`config.mk`:
```
export PLATFORM = ihp-sg13g2
export DESIGN_NAME = sr_cmd_driver
export DESIGN_NICKNAME = d
export VERILOG_FILES = /design/src/rtl/sr_cmd_pkg.sv /design/src/rtl/sr_cmd_fifo.sv /design/src/rtl/sr_cmd_driver.sv
export SDC_FILE = /design/constraint.sdc
export NUM_CORES = 1
export LEC_CHECK = 0
export ABC_AREA = 1
export BUFFER_PORTS_ARGS = -buffer_cell sg13g2_buf_2
export CORE_UTILIZATION = 59
export DETAILED_ROUTE_END_ITERATION = 8
export PLACE_DENSITY = 0.93
export RECOVER_POWER = 25
export SLEW_MARGIN = 20
export SYNTH_ARGS = -nofsm -noshare
export SYNTH_HDL_FRONTEND = slang
export SYNTH_SLANG_ARGS = --single-unit
```
`constraint.sdc`:
```
create_clock -name clk -period 1.3 [get_ports clk]
set_input_delay 0.13 -clock clk [delete_from_list [all_inputs] [get_ports clk]]
set_output_delay 0.13 -clock clk [all_outputs]
set_load 0.05 [all_outputs]
```
`src/rtl/sr_cmd_pkg.sv`:
```
// Shared definitions for the SR command sequencer: opcode encodings, FSM
// state encodings, the pulse-counter ceiling and the S/R pulse decode.
package sr_cmd_pkg;

   localparam logic [1:0] OP_NOP = 2'b00;
   localparam logic [1:0] OP_SET = 2'b01;
   localparam logic [1:0] OP_CLR = 2'b10;
   localparam logic [1:0] OP_TGL = 2'b11;

   typedef logic [1:0] state_t;

   localparam state_t ST_IDLE  = 2'd0;
   localparam state_t ST_PULSE = 2'd1;
   localparam state_t ST_GAP   = 2'd2;

   localparam logic [7:0] PULSE_CNT_MAX = 8'd255;

   // Map an opcode to {S, R}. A toggle looks at the flop's current Q, so the
   // result is always one-hot or zero and S/R can never both be high.
   function automatic logic [1:0] decode_pulse(input logic [1:0] op, input logic q);
      logic [1:0] sr;
      sr = 2'b00;
      case (op)
         OP_SET:  sr = 2'b10;
         OP_CLR:  sr = 2'b01;
         OP_TGL:  sr = q ? 2'b01 : 2'b10;
         default: sr = 2'b00;
      endcase
      return sr;
   endfunction

endpackage

```
`src/rtl/sr_cmd_fifo.sv`:
```
// Small synchronous FIFO holding {op, gap} command entries. Pointers carry
// one extra wrap bit so full and empty can be told apart without a counter.
// Read data is the current head entry, valid whenever empty is low.
module sr_cmd_fifo #(
   parameter int WIDTH = 6,
   parameter int DEPTH = 4
) (
   input  logic             clk,
   input  logic             rst,
   input  logic             push,
   input  logic [WIDTH-1:0] wr_data,
   input  logic             pop,
   output logic [WIDTH-1:0] rd_data,
   output logic             full,
   output logic             empty
);

   localparam int AW = $clog2(DEPTH);

   logic [WIDTH-1:0] mem [DEPTH];
   logic [AW:0]      wr_ptr;
   logic [AW:0]      rd_ptr;
   logic             do_push;
   logic             do_pop;

   assign do_push = push && !full;
   assign do_pop  = pop && !empty;

   assign empty   = (wr_ptr == rd_ptr);
   assign full    = (wr_ptr[AW] != rd_ptr[AW]) && (wr_ptr[AW-1:0] == rd_ptr[AW-1:0]);
   assign rd_data = mem[rd_ptr[AW-1:0]];

   // Storage needs no reset; an entry is only read after it has been written.
   always_ff @(posedge clk) begin
      if (do_push) begin
         mem[wr_ptr[AW-1:0]] <= wr_data;
      end
   end

   // Advance write/read pointers independently so a simultaneous push and pop both land.
   always_ff @(posedge clk or posedge rst) begin
      if (rst) begin
         wr_ptr <= '0;
         rd_ptr <= '0;
      end else begin
         if (do_push) begin
            wr_ptr <= wr_ptr + 1'b1;
         end
         if (do_pop) begin
            rd_ptr <= rd_ptr + 1'b1;
         end
      end
   end

endmodule

```
`src/rtl/sr_cmd_driver.sv`:
```
// Command sequencer driving the S/R inputs of a downstream SR flop. Commands
// are queued in a FIFO and replayed as single-cycle, mutually exclusive S or R
// pulses, each followed by its own programmable idle gap.
module sr_cmd_driver
   import sr_cmd_pkg::*;
#(
   parameter int DEPTH = 4,
   parameter int GAP_W = 4
) (
   input  logic             clk,
   input  logic             rst,
   input  logic             cmd_valid,
   output logic             cmd_ready,
   input  logic [1:0]       cmd_op,
   input  logic [GAP_W-1:0] cmd_gap,
   input  logic             q_fb,
   output logic             S,
   output logic             R,
   output logic             busy,
   output logic [7:0]       pulse_cnt
);

   localparam int EW = 2 + GAP_W;

   state_t           state;
   logic [GAP_W-1:0] lat_gap;
   logic [GAP_W-1:0] gap_cnt;
   logic [EW-1:0]    fifo_rd_data;
   logic             fifo_full;
   logic             fifo_empty;
   logic             push;
   logic             pop;
   logic [1:0]       head_op;
   logic [GAP_W-1:0] head_gap;

   assign cmd_ready = !fifo_full;
   assign push      = cmd_valid && cmd_ready;
   assign pop       = (state == ST_IDLE) && !fifo_empty;
   assign head_op   = fifo_rd_data[EW-1:GAP_W];
   assign head_gap  = fifo_rd_data[GAP_W-1:0];
   assign busy      = !fifo_empty || (state != ST_IDLE);

   sr_cmd_fifo #(
      .WIDTH (EW),
      .DEPTH (DEPTH)
   ) u_fifo (
      .clk     (clk),
      .rst     (rst),
      .push    (push),
      .wr_data ({cmd_op, cmd_gap}),
      .pop     (pop),
      .rd_data (fifo_rd_data),
      .full    (fifo_full),
      .empty   (fifo_empty)
   );

   // Sequence each command through a one-cycle pulse slot and its idle gap.
   always_ff @(posedge clk or posedge rst) begin
      if (rst) begin
         state   <= ST_IDLE;
         lat_gap <= '0;
         gap_cnt <= '0;
      end else begin
         case (state)
            ST_IDLE: begin
               if (pop) begin
                  lat_gap <= head_gap;
                  state   <= ST_PULSE;
               end
            end
            ST_PULSE: begin
               if (lat_gap == '0) begin
                  state <= ST_IDLE;
               end else begin
                  gap_cnt <= lat_gap;
                  state   <= ST_GAP;
               end
            end
            ST_GAP: begin
               gap_cnt <= gap_cnt - 1'b1;
               if (gap_cnt == GAP_W'(1)) begin
                  state <= ST_IDLE;
               end
            end
            default: begin
               state <= ST_IDLE;
            end
         endcase
      end
   end

   // Register the decoded pulse on the pop edge; it drops on the following edge.
   always_ff @(posedge clk or posedge rst) begin
      if (rst) begin
         S <= 1'b0;
         R <= 1'b0;
      end else if (pop) begin
         {S, R} <= decode_pulse(head_op, q_fb);
      end else begin
         S <= 1'b0;
         R <= 1'b0;
      end
   end

   // Count every non-NOP command popped, sticking at the ceiling.
   always_ff @(posedge clk or posedge rst) begin
      if (rst) begin
         pulse_cnt <= '0;
      end else if (pop && (head_op != OP_NOP) && (pulse_cnt != PULSE_CNT_MAX)) begin
         pulse_cnt <= pulse_cnt + 1'b1;
      end
   end

endmodule

```
== After elaboration in Yosys (flattened, before gate mapping) ==
Memory sizes are Yosys's and may differ from the RTL's.
Cells that the tools add are included.

* Equality and inequality tests: 13
* Muxes and demuxes: 12
* $add $sub $neg: 4
* Reductions and logical operators: 18

{| class="wikitable"
|+ Operators by type and width
! kind !! number
|-
| $pmux W2 S3 || 2
|-
| $add A8 B1 Y8 const B || 1
|-
| $mux W2 || 4
|-
| $ne A8 B8 Y1 const B || 1
|-
| $pmux W4 S2 || 1
|-
| $logic_and A1 B1 Y1 || 7
|-
| $add A3 B1 Y3 const B || 2
|-
| $eq A2 B2 Y1 const B || 3
|-
| $ne A2 B2 Y1 const B || 3
|-
| $reduce_and A2 Y1 || 3
|-
| $reduce_bool A2 Y1 || 3
|-
| $eq A2 B1 Y1 const B || 2
|-
| $eq A4 B1 Y1 const B || 1
|-
| $logic_not A4 Y1 || 1
|-
| $mux W1 || 4
|-
| $mux W4 || 1
|-
| $sub A4 B1 Y4 const B || 1
|-
| $eq A3 B3 Y1 || 1
|-
| $eq A2 B2 Y1 || 1
|-
| $logic_not A1 Y1 || 2
|-
| $logic_not A2 Y1 || 1
|-
| $logic_or A1 B1 Y1 || 1
|-
| $ne A1 B1 Y1 || 1
|}

* Output and inout bits: 12
* Bits in writable memories: 24
* Logic and storage cells: 56
* Memories kept: 1
* Flip-flop bits (word level): 26

{| class="wikitable"
|+ Memories
! name !! words !! width !! read ports !! clocked after Yosys merged registers in !! write ports !! line !! text
|-
| u_fifo.mem || 4 || 6 || 1 || 0 || 1 || sr_cmd_fifo.sv:20 || <nowiki>logic [WIDTH-1:0] mem [DEPTH];</nowiki>
|}

== Longest topological paths before layout ==
Gate-level depths: netlist of run 1.

* Depth after elaboration: 7
* Depth in mapped cells: 10
* Gate-level depth less buffers: 9

== Modules after synthesis ==
Synthesis of run 1 repeated with hierarchy kept, for this count alone.

* Cell total of the unflattened synthesis: 305
* Area, all modules: 4713.8 sq um

{| class="wikitable"
|+ Modules (own cells, without submodules)
! module !! cells each !! instances !! area each (sq um)
|-
| sr_cmd_fifo || 189 || 1 || 2892.2
|-
| sr_cmd_driver || 116 || 1 || 1821.7
|}

== Least setup slack after synthesis of run 1 ==
No wires, ideal clock.

* Path type: reg2reg
* Start point: reg u_fifo.rd_ptr[1]
* End point: mem u_fifo.mem[2][2]
* Arrival: 1.304 ns
* Setup slack: -0.131 ns
* Path buffers: 2
* Period minus slack after synthesis: 1.431 ns
* Stages on the path, launching flop included: 8
* Cells stage by stage: dfrbpq_1 buf_16 xnor2_1 nand3b_1 nand3_1 buf_8 nand2_1 o21ai_1

* Cells in the longest elaborated chain, start to end: 7

{| class="wikitable"
|+ RTL lines
! element !! line !! text
|-
| from (decl) || sr_cmd_fifo.sv:22 || <nowiki>logic [AW:0] rd_ptr;</nowiki>
|-
| from (signal assigned) || sr_cmd_fifo.sv:50 || <nowiki>rd_ptr <= rd_ptr + 1'b1;</nowiki>
|-
| $eq A2 B2 Y1 (*) || sr_cmd_fifo.sv:30 || <nowiki>assign full = (wr_ptr[AW] != rd_ptr[AW]) && (wr_ptr[AW-1:0] == rd_ptr[AW-1:0]);</nowiki>
|-
| $logic_and A1 B1 Y1 (*) || sr_cmd_fifo.sv:30 ||
|-
| $logic_not A1 Y1 (*) || sr_cmd_driver.sv:36 || <nowiki>assign cmd_ready = !fifo_full;</nowiki>
|-
| via cmd_ready || sr_cmd_driver.sv:13 || <nowiki>output logic cmd_ready,</nowiki>
|-
| $logic_and A1 B1 Y1 || sr_cmd_driver.sv:37 || <nowiki>assign push = cmd_valid && cmd_ready;</nowiki>
|-
| $logic_and A1 B1 Y1 (*) || sr_cmd_fifo.sv:26 || <nowiki>assign do_push = push && !full;</nowiki>
|-
| $mux W1 (*) || sr_cmd_fifo.sv:35 || <nowiki>if (do_push) begin</nowiki>
|-
| $mux W1 (implied by the code) (*) || sr_cmd_fifo.sv:36 || <nowiki>mem[wr_ptr[AW-1:0]] <= wr_data;</nowiki>
|-
| to (decl) || sr_cmd_fifo.sv:20 ||
|}

Mark *: on every way through the listed nets, which the timed path passes. The rest lies on a longest branch.

== Worst setup path in the final report of run 1 ==
* Start point: reg u_fifo.rd_ptr[1]
* End point: reg pulse_cnt[6]

* Cells in the longest elaborated chain, start to end: 5
* Elaborated cells between the ends (all ways): 7
* Classes of those cells: 1 x eq/ne; 5 x reduce/logical; 1 x memory

{| class="wikitable"
|+ RTL lines
! element !! line !! text
|-
| branches (longest 3 deep; another with $mem_v2 Z4 W6) || - ||
|-
| $logic_and A1 B1 Y1 (*) (2 in series) || sr_cmd_driver.sv:109 || <nowiki>end else if (pop && (head_op != OP_NOP) && (pulse_cnt != PULSE_CNT_MAX)) begin</nowiki>
|-
| to (signal assigned) || sr_cmd_driver.sv:110 || <nowiki>pulse_cnt <= pulse_cnt + 1'b1;</nowiki>
|-
| to (decl) || sr_cmd_driver.sv:20 || <nowiki>output logic [7:0] pulse_cnt</nowiki>
|}

Every way passes the cells marked *.
A chain may end at the register's enable or synchronous reset.

==> summary.txt, run 1 <==
Place WS: 0.0197 ns
Worst skew pair latency: 0.23 ns
Clk slew on worst S/H paths: 0.05 ns
Initial Util: 62.5%
CTS tree: done
DIE AREA: 15100 um^2
Fin. Hold Viols: 0
Proportion of layout cells with a drive suffix above 1: 15.6%
Reg area: 2450 um^2
DP HPWL: 5.67 mm
CORE AREA: 7260 um^2
Die width: 123 um
Mean routed wirelength per cell: 20.6 um
Number of remaining DRC errors: 0
I/O pins: 22
Flop-to-flop setup slack: 0.08 ns
Worst Setup Start Kind: flip-flop
Crit path largest cell delay: 0.22 ns
P per Cell Area: 1190 nW/um^2
Synthesis Warnings: 1
Final Max Tran Viols: 0
Final Skew: 0.00340 ns
HP Class: in -> reg
Vias per cell: 5.65
Worst-path cell chain: buf_1, nand2_1, nor2b_1, nor2_1, nand2_1, nor2_1, nor2_2, buf_8, nand3_1, nand2_1
Top Family by Delay on Critical Path: simple AND/OR/NAND/NOR gates
Most frequent cells in the layout: nand2_1, dfrbpq_1, nor2_1
Sw Share: 31.5%
Final setup margin: 0.0842 ns
Clk pwr share: 9.7%
Cell-internal power: 4.19 mW
Min Tclk post-route: 1.22 ns
Critical Path RT: 1.41 ns
Placer Congestion: 0.469
GRT Residual Overflow: 0
R2R depth: 10
Inserted Diodes: 0
Initial DRC count: 78
Mapped Area: 4540 um^2
# rows: 22
Crit path max-delay cell type: dfrbpq_2
Setup violations, final: 0
Outcome: complete, no violations
Pin count of the biggest net entering global routing: 9
Max-fanout violation count: 0
Drt first pass iters: 4
Hold EP: u_fifo.mem[3][4]
Crit share post-route: 93.5%
Fill count: 336
PortBufs: 21
Reg2reg start: u_fifo.rd_ptr[1]
Maxcap violations: 0
Root Driver: buf_4
Count of different cell masters after synthesis: 27
Die height: 123 um
DR vias: 2030
Placement Cell Area: 4920 um^2
# hold bufs at CTS: 0
Longest Clk Path Bufs: 2
Psw: 1.93 mW
Routed Antenna Nets: 0
CP arrival: 1.33 ns
Fin nets: 365
Crit path max fanout: 7
Sequential share of power: 55.2%
Worst VDD drop: 0.0107 V
Area growth syn-to-layout: 13.3%
Comb power frac: 35.1%
Register area share after synthesis: 53.9%
Sink Count: 50
Seq cells post-synth: 50
Antenna violations before repair: 0
Sum of negative setup slack: 0 ns
Global-route wire length before repair: 12.1 mm
Hold path start: cmd_op[0]
Post-route cell area: 5150 um^2
Most used cell, CP: nand2_1
Critical Setup Path Class: reg -> reg
Reg2reg end: pulse_cnt[6]
Total GRT Usage: 6.92%
Cts bufs inserted: 9
Buf/Inv on CP: 2
Hold path depth: 3
Slew margin rel.: 91.5%
Critical Path End Type: flip-flop
Cell count after synthesis: 287
Tap Count: 0
Most common cell after layout, fill and taps aside: nand2_1
Average cell area after synthesis: 15.8 um^2
Fmax: 823 MHz
Leakage: 162 nW
Tightest Pin Transition: 0.214 ns
RSZ-0062 raised after global routing: false
Multi-input logic area: 1860 um^2
Vias in the first global route: 2048
H-tree depth: 3
DRT Wirelength: 7.40 mm
[synth_stat cells, drive strengths merged]
library cell / n / area, um^2
nand2: 64 / 479
dfrbpq: 50 / 2450
nor2: 32 / 240
o21ai: 26 / 236
nand3: 24 / 218
inv: 20 / 111
a21oi: 18 / 163
nand2b: 11 / 99.8
nor2b: 9 / 81.6
buf: 8 / 161
xnor2: 7 / 102
xor2: 4 / 58.1
nor3: 3 / 27.2
and2: 2 / 18.1
nand3b: 2 / 25.4
nand4: 2 / 21.8
nor4: 2 / 21.8
a21o: 1 / 12.7
a22oi: 1 / 10.8
tiehi: 1 / 7.26
[metrics by stage]
| stage | total power, mW | cells | utilization (%) | hold WS, ns |
|---|---|---|---|---|
| floorplan | 4.97 | 310 | - | 0.229 |
| global placement | 5.29 | 340 | 67.8 | 0.275 |
| detailed placement | 5.40 | 340 | 67.8 | 0.279 |
| CTS | 6.03 | 357 | 70.4 | 0.0683 |
| global route | 6.50 | 359 | 70.9 | 0.0593 |
| finish | 6.13 | 359 | 70.9 | 0.0801 |
[worst max path at each step]
stage | start | endpoint | depth (start not counted)
2_1_floorplan | u_fifo.rd_ptr[1] | u_fifo.mem[2][2] | 7
3_3_place_gp | u_fifo.wr_ptr[0] | u_fifo.mem[1][0] | 6
3_5_place_dp | u_fifo.rd_ptr[0] | pulse_cnt[2] | 8
4_1_cts | u_fifo.rd_ptr[0] | u_fifo.mem[1][1] | 6
5_1_grt | u_fifo.wr_ptr[2] | u_fifo.mem[3][3] | 8
6_report | u_fifo.rd_ptr[1] | pulse_cnt[6] | 10
[per-layer routing]
layer   part of all wire [%]  global-route usage, %  routed length (um)
Metal2                    57                   19.1                4190
Metal3                    41                   9.65                3000
Metal4                   2.9                  0.215                 212
Metal5                     0                      0                   0
[worst register-to-register path: stages, from the launching register on]
cell      delay (ns)
dfrbpq_2        0.22
buf_1           0.16
nand2_1         0.10
nor2b_1         0.07
nor2_1          0.05
nand2_1         0.06
nor2_1          0.07
nor2_2          0.12
buf_8           0.12
nand3_1         0.08
nand2_1         0.05
[state kept, by name, summed over array words and instances (netlist names)]
name	count
u_fifo.mem	24
pulse_cnt	8
gap_cnt	4
lat_gap	4
u_fifo.rd_ptr	3
u_fifo.wr_ptr	3
state	2
R	1
S	1
[kinds of logic (layout without fill, tap and decap cells)]
group | count (synthesis) | after routing | synth area share [%]
xor gates and xnor gates | 11 | 11 | 3.51
other | 1 | 24 | 0.160
and+or+nand+nor | 151 | 151 | 27.1
buffers and inverters | 28 | 77 | 5.99
AOI/OAI and AO/OA | 46 | 46 | 9.30
DFF | 50 | 50 | 53.9
[area by class of cell]
type	count	area share, %
clock buffers	9	2.54
clock inverters	6	0.634
inverters	20	2.18
multi-input cells	208	36.0
flip-flops and latches	50	47.6
tie cells	24	3.38
repair buffers	42	7.58
[power by group through the flow]
stage | Sequential (mW) | Clock, mW | Combinational (mW)
6_report | 3.38 | 0.595 | 2.15
5_1_grt | 3.44 | 0.665 | 2.40
4_1_cts | 3.38 | 0.607 | 2.05
3_5_place_dp | 3.41 | 0 | 1.99
3_3_place_gp | 3.38 | 0 | 1.91
2_1_floorplan | 3.41 | 0 | 1.56
[what timing repair did]
item                                    CTS  global route
endpoints found under the setup margin    1            32
pin swaps                                 0             1
gates resized for setup                   1             3
setup buffers                             2             2
Note: power is estimated with default switching activity, not from simulation.
==> run 2, diff against run 1 <==
- PLACE_DENSITY: 0.93 -> 0.92
- SKIP_CTS_REPAIR_TIMING: not set -> 1
- SYNTH_HIERARCHICAL: not set -> 1
==> summary.txt, run 2 <==
Maxcap violations: 0
Hold path depth: 3
GRT Metal2 Usage: 19.8%
Final core occ: 69.9%
Metal3 Usage GRT: 10.1%
P per Cell Area: 1170 nW/um^2
HP Class: in -> reg
Crit path max-delay cell type: dfrbpq_2
Initial DRC count: 150
Fmax: 819 MHz
Inserted Diodes: 0
Initial Util: 61.1%
H-tree depth: 3
Worst skew pair latency: 0.23 ns
Top Family by Delay on Critical Path: simple AND/OR/NAND/NOR gates
Flip-flop count of the largest register after layout: 24
GRT Residual Overflow: 0
Tightest Pin Transition: 0.221 ns
Routed Antenna Nets: 0
Leakage: 175 nW
Mapped Area: 4710 um^2
CTS tree: done
Sink Count: 50
Root Driver: buf_4
Most used cell, CP: nand3_1
Busiest grt layer: Metal2
Average cell area after synthesis: 15.5 um^2
I/O pins: 22
DRT Wirelength: 7.84 mm
Metal4 GRT Util: 0%
# rows: 23
DP HPWL: 6.10 mm
Post-Layout Cell Count: 387
Cts bufs inserted: 9
Critical Path RT: 1.42 ns
DR vias: 2286
Mean routed wirelength per cell: 20.2 um
Seq cells post-synth: 50
Outcome: complete, no violations
CORE AREA: 7720 um^2
Number of remaining DRC errors: 0
Most common cell after layout, fill and taps aside: nand2_1
Longest Clk Path Bufs: 2
Final Max Tran Viols: 0
Most frequent cell after synthesis: nand2_1
Count of different cell masters after synthesis: 28
Worst-path cell chain: buf_4, inv_1, nand2b_1, nand3_1, nand3_1, nor2_1, nor2_2, buf_2, nand3_1, nand2_1
Register area share after synthesis: 52.0%
CP Depth: 10
Crit share post-route: 93.9%
Antenna violations before repair: 0
Top cell type by total area after synthesis: dfrbpq_1
Vias per cell: 5.91
Pin count of the biggest net entering global routing: 9
Setup violations, final: 0
Main synth FF type: dfrbpq_1
Reg2reg start: u_fifo/rd_ptr[0]
Die width: 124 um
Synthesis Warnings: 4
Flop-to-flop setup slack: 0.08 ns
Worst hold slack: 0.105 ns
Crit path max fanout: 8
Drt first pass iters: 4
Cell count after synthesis: 305
Global-route wire length before repair: 12.5 mm
PortBufs: 21
Worst Setup SP: u_fifo/rd_ptr[0]
Tap Count: 0
Fin. Hold Viols: 0
Leading post-synthesis cells by cell area: dfrbpq_1, nand2_1, nand3_1, nand4_1, nand2b_1
Most frequent cells in the layout: nand2_1, dfrbpq_1, nand3_1
Slew margin rel.: 91.2%
Yosys top cell area share: 52.0%
CP arrival: 1.34 ns
Critical Setup Path Class: reg -> reg
Top post-synthesis cells by count: nand2_1, dfrbpq_1, nand3_1
Die height: 124 um
Max-fanout violation count: 0
DIE AREA: 15500 um^2
Area growth syn-to-layout: 14.5%
Placer Congestion: 0.504
Worst VDD drop: 0.0197 V
Total GRT Usage: 7.17%
Final Skew: 0.00532 ns
R2R depth: 10
Worst Setup Start Kind: flip-flop
Hold path start: cmd_gap[1]
Vias in the first global route: 2124
Fin nets: 393
Crit path largest cell delay: 0.21 ns
Buf/Inv on CP: 3
Placed cell count: 367
Clk slew on worst S/H paths: 0.05 ns
Min Tclk post-route: 1.22 ns
Proportion of layout cells with a drive suffix above 1: 15.2%
Critical Path End Type: flip-flop
-- run 2: changes by cell type after synthesis, moves of 3 or more --
cell / before / now
nand2_1: 60 / 98
nand4_1: 2 / 25
nor2_1: 30 / 11
o21ai_1: 26 / 10
a21oi_1: 18 / 3
nand3_1: 24 / 34
nor2b_1: 9 / 1
mux2_2: 0 / 3
-- run 2: where the power goes --
part | total (mW) | switching, mW | internal, mW
registers | 3.35 | 0.329 | 3.02
clock network | 0.599 | 0.330 | 0.269
logic | 2.35 | 1.39 | 0.957
total | 6.30 | 2.05 | 4.25
-- run 2: cell families (layout without fill, tap and decap cells) --
family                    count (synthesis)  after routing  share of synthesized area [%]
other                                     1             24                          0.154
and+or+nand+nor                         197            197                           35.5
AOI/OAI and AO/OA                        13             13                           2.50
xor gates and xnor gates                 12             12                           3.70
DFF                                      50             50                           52.0
muxes                                     3              3                           1.27
buffers and inverters                    29             88                           4.97
-- run 2: worst paths after layout --
kind | to
hold reg to reg | u_fifo/mem[3][5]
hold / removal | u_fifo/mem[3][1]
setup / recovery | pulse_cnt[3]
setup reg to reg | pulse_cnt[3]
min in group asynchronous | u_fifo/wr_ptr[0]
max in group asynchronous | lat_gap[3]
-- run 2: area by class of cell --
cell class	instances	area, um^2
multi-input cells	225	2030
tie cells	24	174
repair buffers	51	448
fillers	358	2320
clock buffers	9	131
inverters	22	127
flip-flops and latches	50	2460
clock inverters	6	32.7
-- run 2: metrics by stage --
stage | setup TNS, ns | area [um^2] | setup WS, ns | power, mW
4_1_cts | -0.0859 | 5310 | -0.0304 | 6.19
6_report | 0 | 5400 | 0.0793 | 6.30
5_1_grt | -0.0263 | 5400 | -0.0141 | 6.70
3_5_place_dp | 0 | 5150 | 0.0203 | 5.59
2_1_floorplan | 0 | 4890 | 0.00758 | 5.04
3_3_place_gp | 0 | 5150 | 0.0518 | 5.46
-- run 2: per-layer routing --
layer / wire [um] / share of wire [%] / vias to the layer above
Metal5: 0 / 0 / -
Metal1: - / - / 1187
Metal3: 3150 / 40 / 71
Metal2: 4290 / 55 / 1028
Metal4: 398 / 5.1 / 0
-- run 2: tightest hold or removal path: stages --
cell     delay, ns
buf_2         0.08
nand4_1       0.05
nand2_1       0.05
==> run 3, diff against run 2 <==
- CELL_PAD_IN_SITES_DETAIL_PLACEMENT: not set -> 0
- CELL_PAD_IN_SITES_GLOBAL_PLACEMENT: not set -> 1
- CORE_UTILIZATION: 59 -> 47
==> summary.txt, run 3 (same netlist as run 2, synthesis figures left out) <==
Outcome: complete, no violations
Worst-path cell chain: xnor2_1, nand2_1, or2_1, inv_2, nand3_1, buf_4
Place WS: 0.0534 ns
GRT Metal2 Usage: 15.7%
Vias per cell: 5.58
Die width: 135 um
CP arrival: 1.05 ns
Placement Cell Area: 5160 um^2
Cts bufs inserted: 9
DR vias: 2186
DRT Wirelength: 7.80 mm
Reg2reg start: u_fifo/rd_ptr[1]
CORE AREA: 9810 um^2
Reg2reg end: lat_gap[0]
Most frequent cells in the layout: nand2_1, dfrbpq_1, nand3_1
Final setup margin: 0.118 ns
Metal4 Wirelength: 170 um
Post-Layout Cell Count: 392
Max-fanout violation count: 0
Hold EP: u_fifo/mem[1][4]
Worst Setup Start Kind: flip-flop
Top Family by Delay on Critical Path: simple AND/OR/NAND/NOR gates
Routed Antenna Nets: 0
Antenna violations before repair: 0
R2R depth: 8
Post-route cell area: 5430 um^2
Die height: 135 um
Worst skew pair latency: 0.24 ns
Critical Path RT: 1.17 ns
Metal4 GRT Util: 0%
Crit path max-delay cell type: dfrbpq_2
Crit path max fanout: 4
Fmax: 846 MHz
Crit share post-route: 90.9%
GRT Residual Overflow: 0
Metal3 routed WL: 3.48 mm
Proportion of layout cells with a drive suffix above 1: 15.1%
Inserted Diodes: 0
Buf/Inv on CP: 2
Worst VDD drop: 0.0107 V
Wire length on Metal2: 4.14 mm
DIE AREA: 18300 um^2
Hold path start: cmd_op[0]
Global-route wire length before repair: 12.5 mm
HP Class: in -> reg
Worst hold slack: 0.104 ns
Final Max Tran Viols: 0
Leakage: 289 nW
Most common cell after layout, fill and taps aside: nand2_1
Critical Setup Path Class: reg -> out
Initial DRC count: 78
Fill count: 581
Vias in the first global route: 2129
Longest Clk Path Bufs: 2
Drt first pass iters: 4
Placed cell count: 368
Area growth syn-to-layout: 15.3%
Tightest Pin Transition: 0.219 ns
Mean routed wirelength per cell: 19.9 um
Critical Path End Type: output port
Flip-flop count of the largest register after layout: 24
Fin. Hold Viols: 0
Fin nets: 397
Number of remaining DRC errors: 0
Pin count of the biggest net entering global routing: 9
# rows: 26
Busiest grt layer: Metal2
Flop-to-flop setup slack: 0.12 ns
Maxcap violations: 0
Slew margin rel.: 91.3%
P per Cell Area: 1160 nW/um^2
H-tree depth: 3
Min Tclk post-route: 1.18 ns
Post-route total power: 6.29 mW
Hold path depth: 3
Initial Util: 48.0%
Metal3 Usage GRT: 9.86%
PortBufs: 21
Total GRT Usage: 6.23%
Clk slew on worst S/H paths: 0.05 ns
Sink Count: 50
CTS tree: done
DP HPWL: 6.00 mm
I/O pins: 22
Final Skew: 0.00794 ns
Placer Congestion: 0.478
Setup violations, final: 0
Root Driver: buf_4
Tap Count: 0
Crit path largest cell delay: 0.21 ns
-- run 3: cell count changes in the layout (fill, tap and decap cells not counted), sizes merged --
cell and change:
buf +5
-- run 3: layer usage --
layer / vias up / part of all wire, %
Metal5: - / 0
Metal1: 1196 / -
Metal4: 0 / 2.2
Metal2: 948 / 53
Metal3: 42 / 45
-- run 3: layout make-up --
| type | instances | area (um^2) | area share [%] |
|---|---|---|---|
| Tie cell | 24 | 174 | 3.21 |
| Sequential cell | 50 | 2460 | 45.3 |
| Clock buffer | 10 | 138 | 2.54 |
| Inverter | 22 | 125 | 2.30 |
| Multi-Input combinational cell | 225 | 2020 | 37.2 |
| Timing Repair Buffer | 55 | 481 | 8.85 |
| Clock inverter | 6 | 32.7 | 0.601 |
-- run 3: worst max path at each step --
stage	from	end	slack, ns	cells past startpoint
5_1_grt	u_fifo/rd_ptr[0]	pulse_cnt[6]	-0.004	11
6_report	u_fifo/wr_ptr[0]	busy	0.12	6
3_3_place_gp	u_fifo/rd_ptr[0]	pulse_cnt[6]	0.07	11
2_1_floorplan	u_fifo/wr_ptr[0]	pulse_cnt[0]	0.008	10
4_1_cts	u_fifo/rd_ptr[1]	busy	0.03	6
3_5_place_dp	u_fifo/rd_ptr[0]	pulse_cnt[7]	0.05	10
-- run 3: per-stage QoR --
step / utilization (%) / TNS (ns)
global route: 55.4 / -0.00371
CTS: 54.3 / 0
global placement: 52.6 / 0
detailed placement: 52.6 / 0
floorplan: - / 0
finish: 55.4 / 0
-- run 3: where the power goes --
| part | total [mW] | internal (mW) | switching, mW |
|---|---|---|---|
| Clock | 0.619 | 0.277 | 0.341 |
| Sequential | 3.32 | 3.02 | 0.303 |
| Combinational | 2.34 | 0.972 | 1.37 |
-- run 3: worst register-to-register path, stage by stage (launching register included) --
cell	delay (ns)
dfrbpq_2	0.21
xnor2_1	0.11
nand2_1	0.04
or2_1	0.11
inv_2	0.05
nor3_2	0.11
buf_1	0.10
buf_1	0.13
mux2_2	0.20
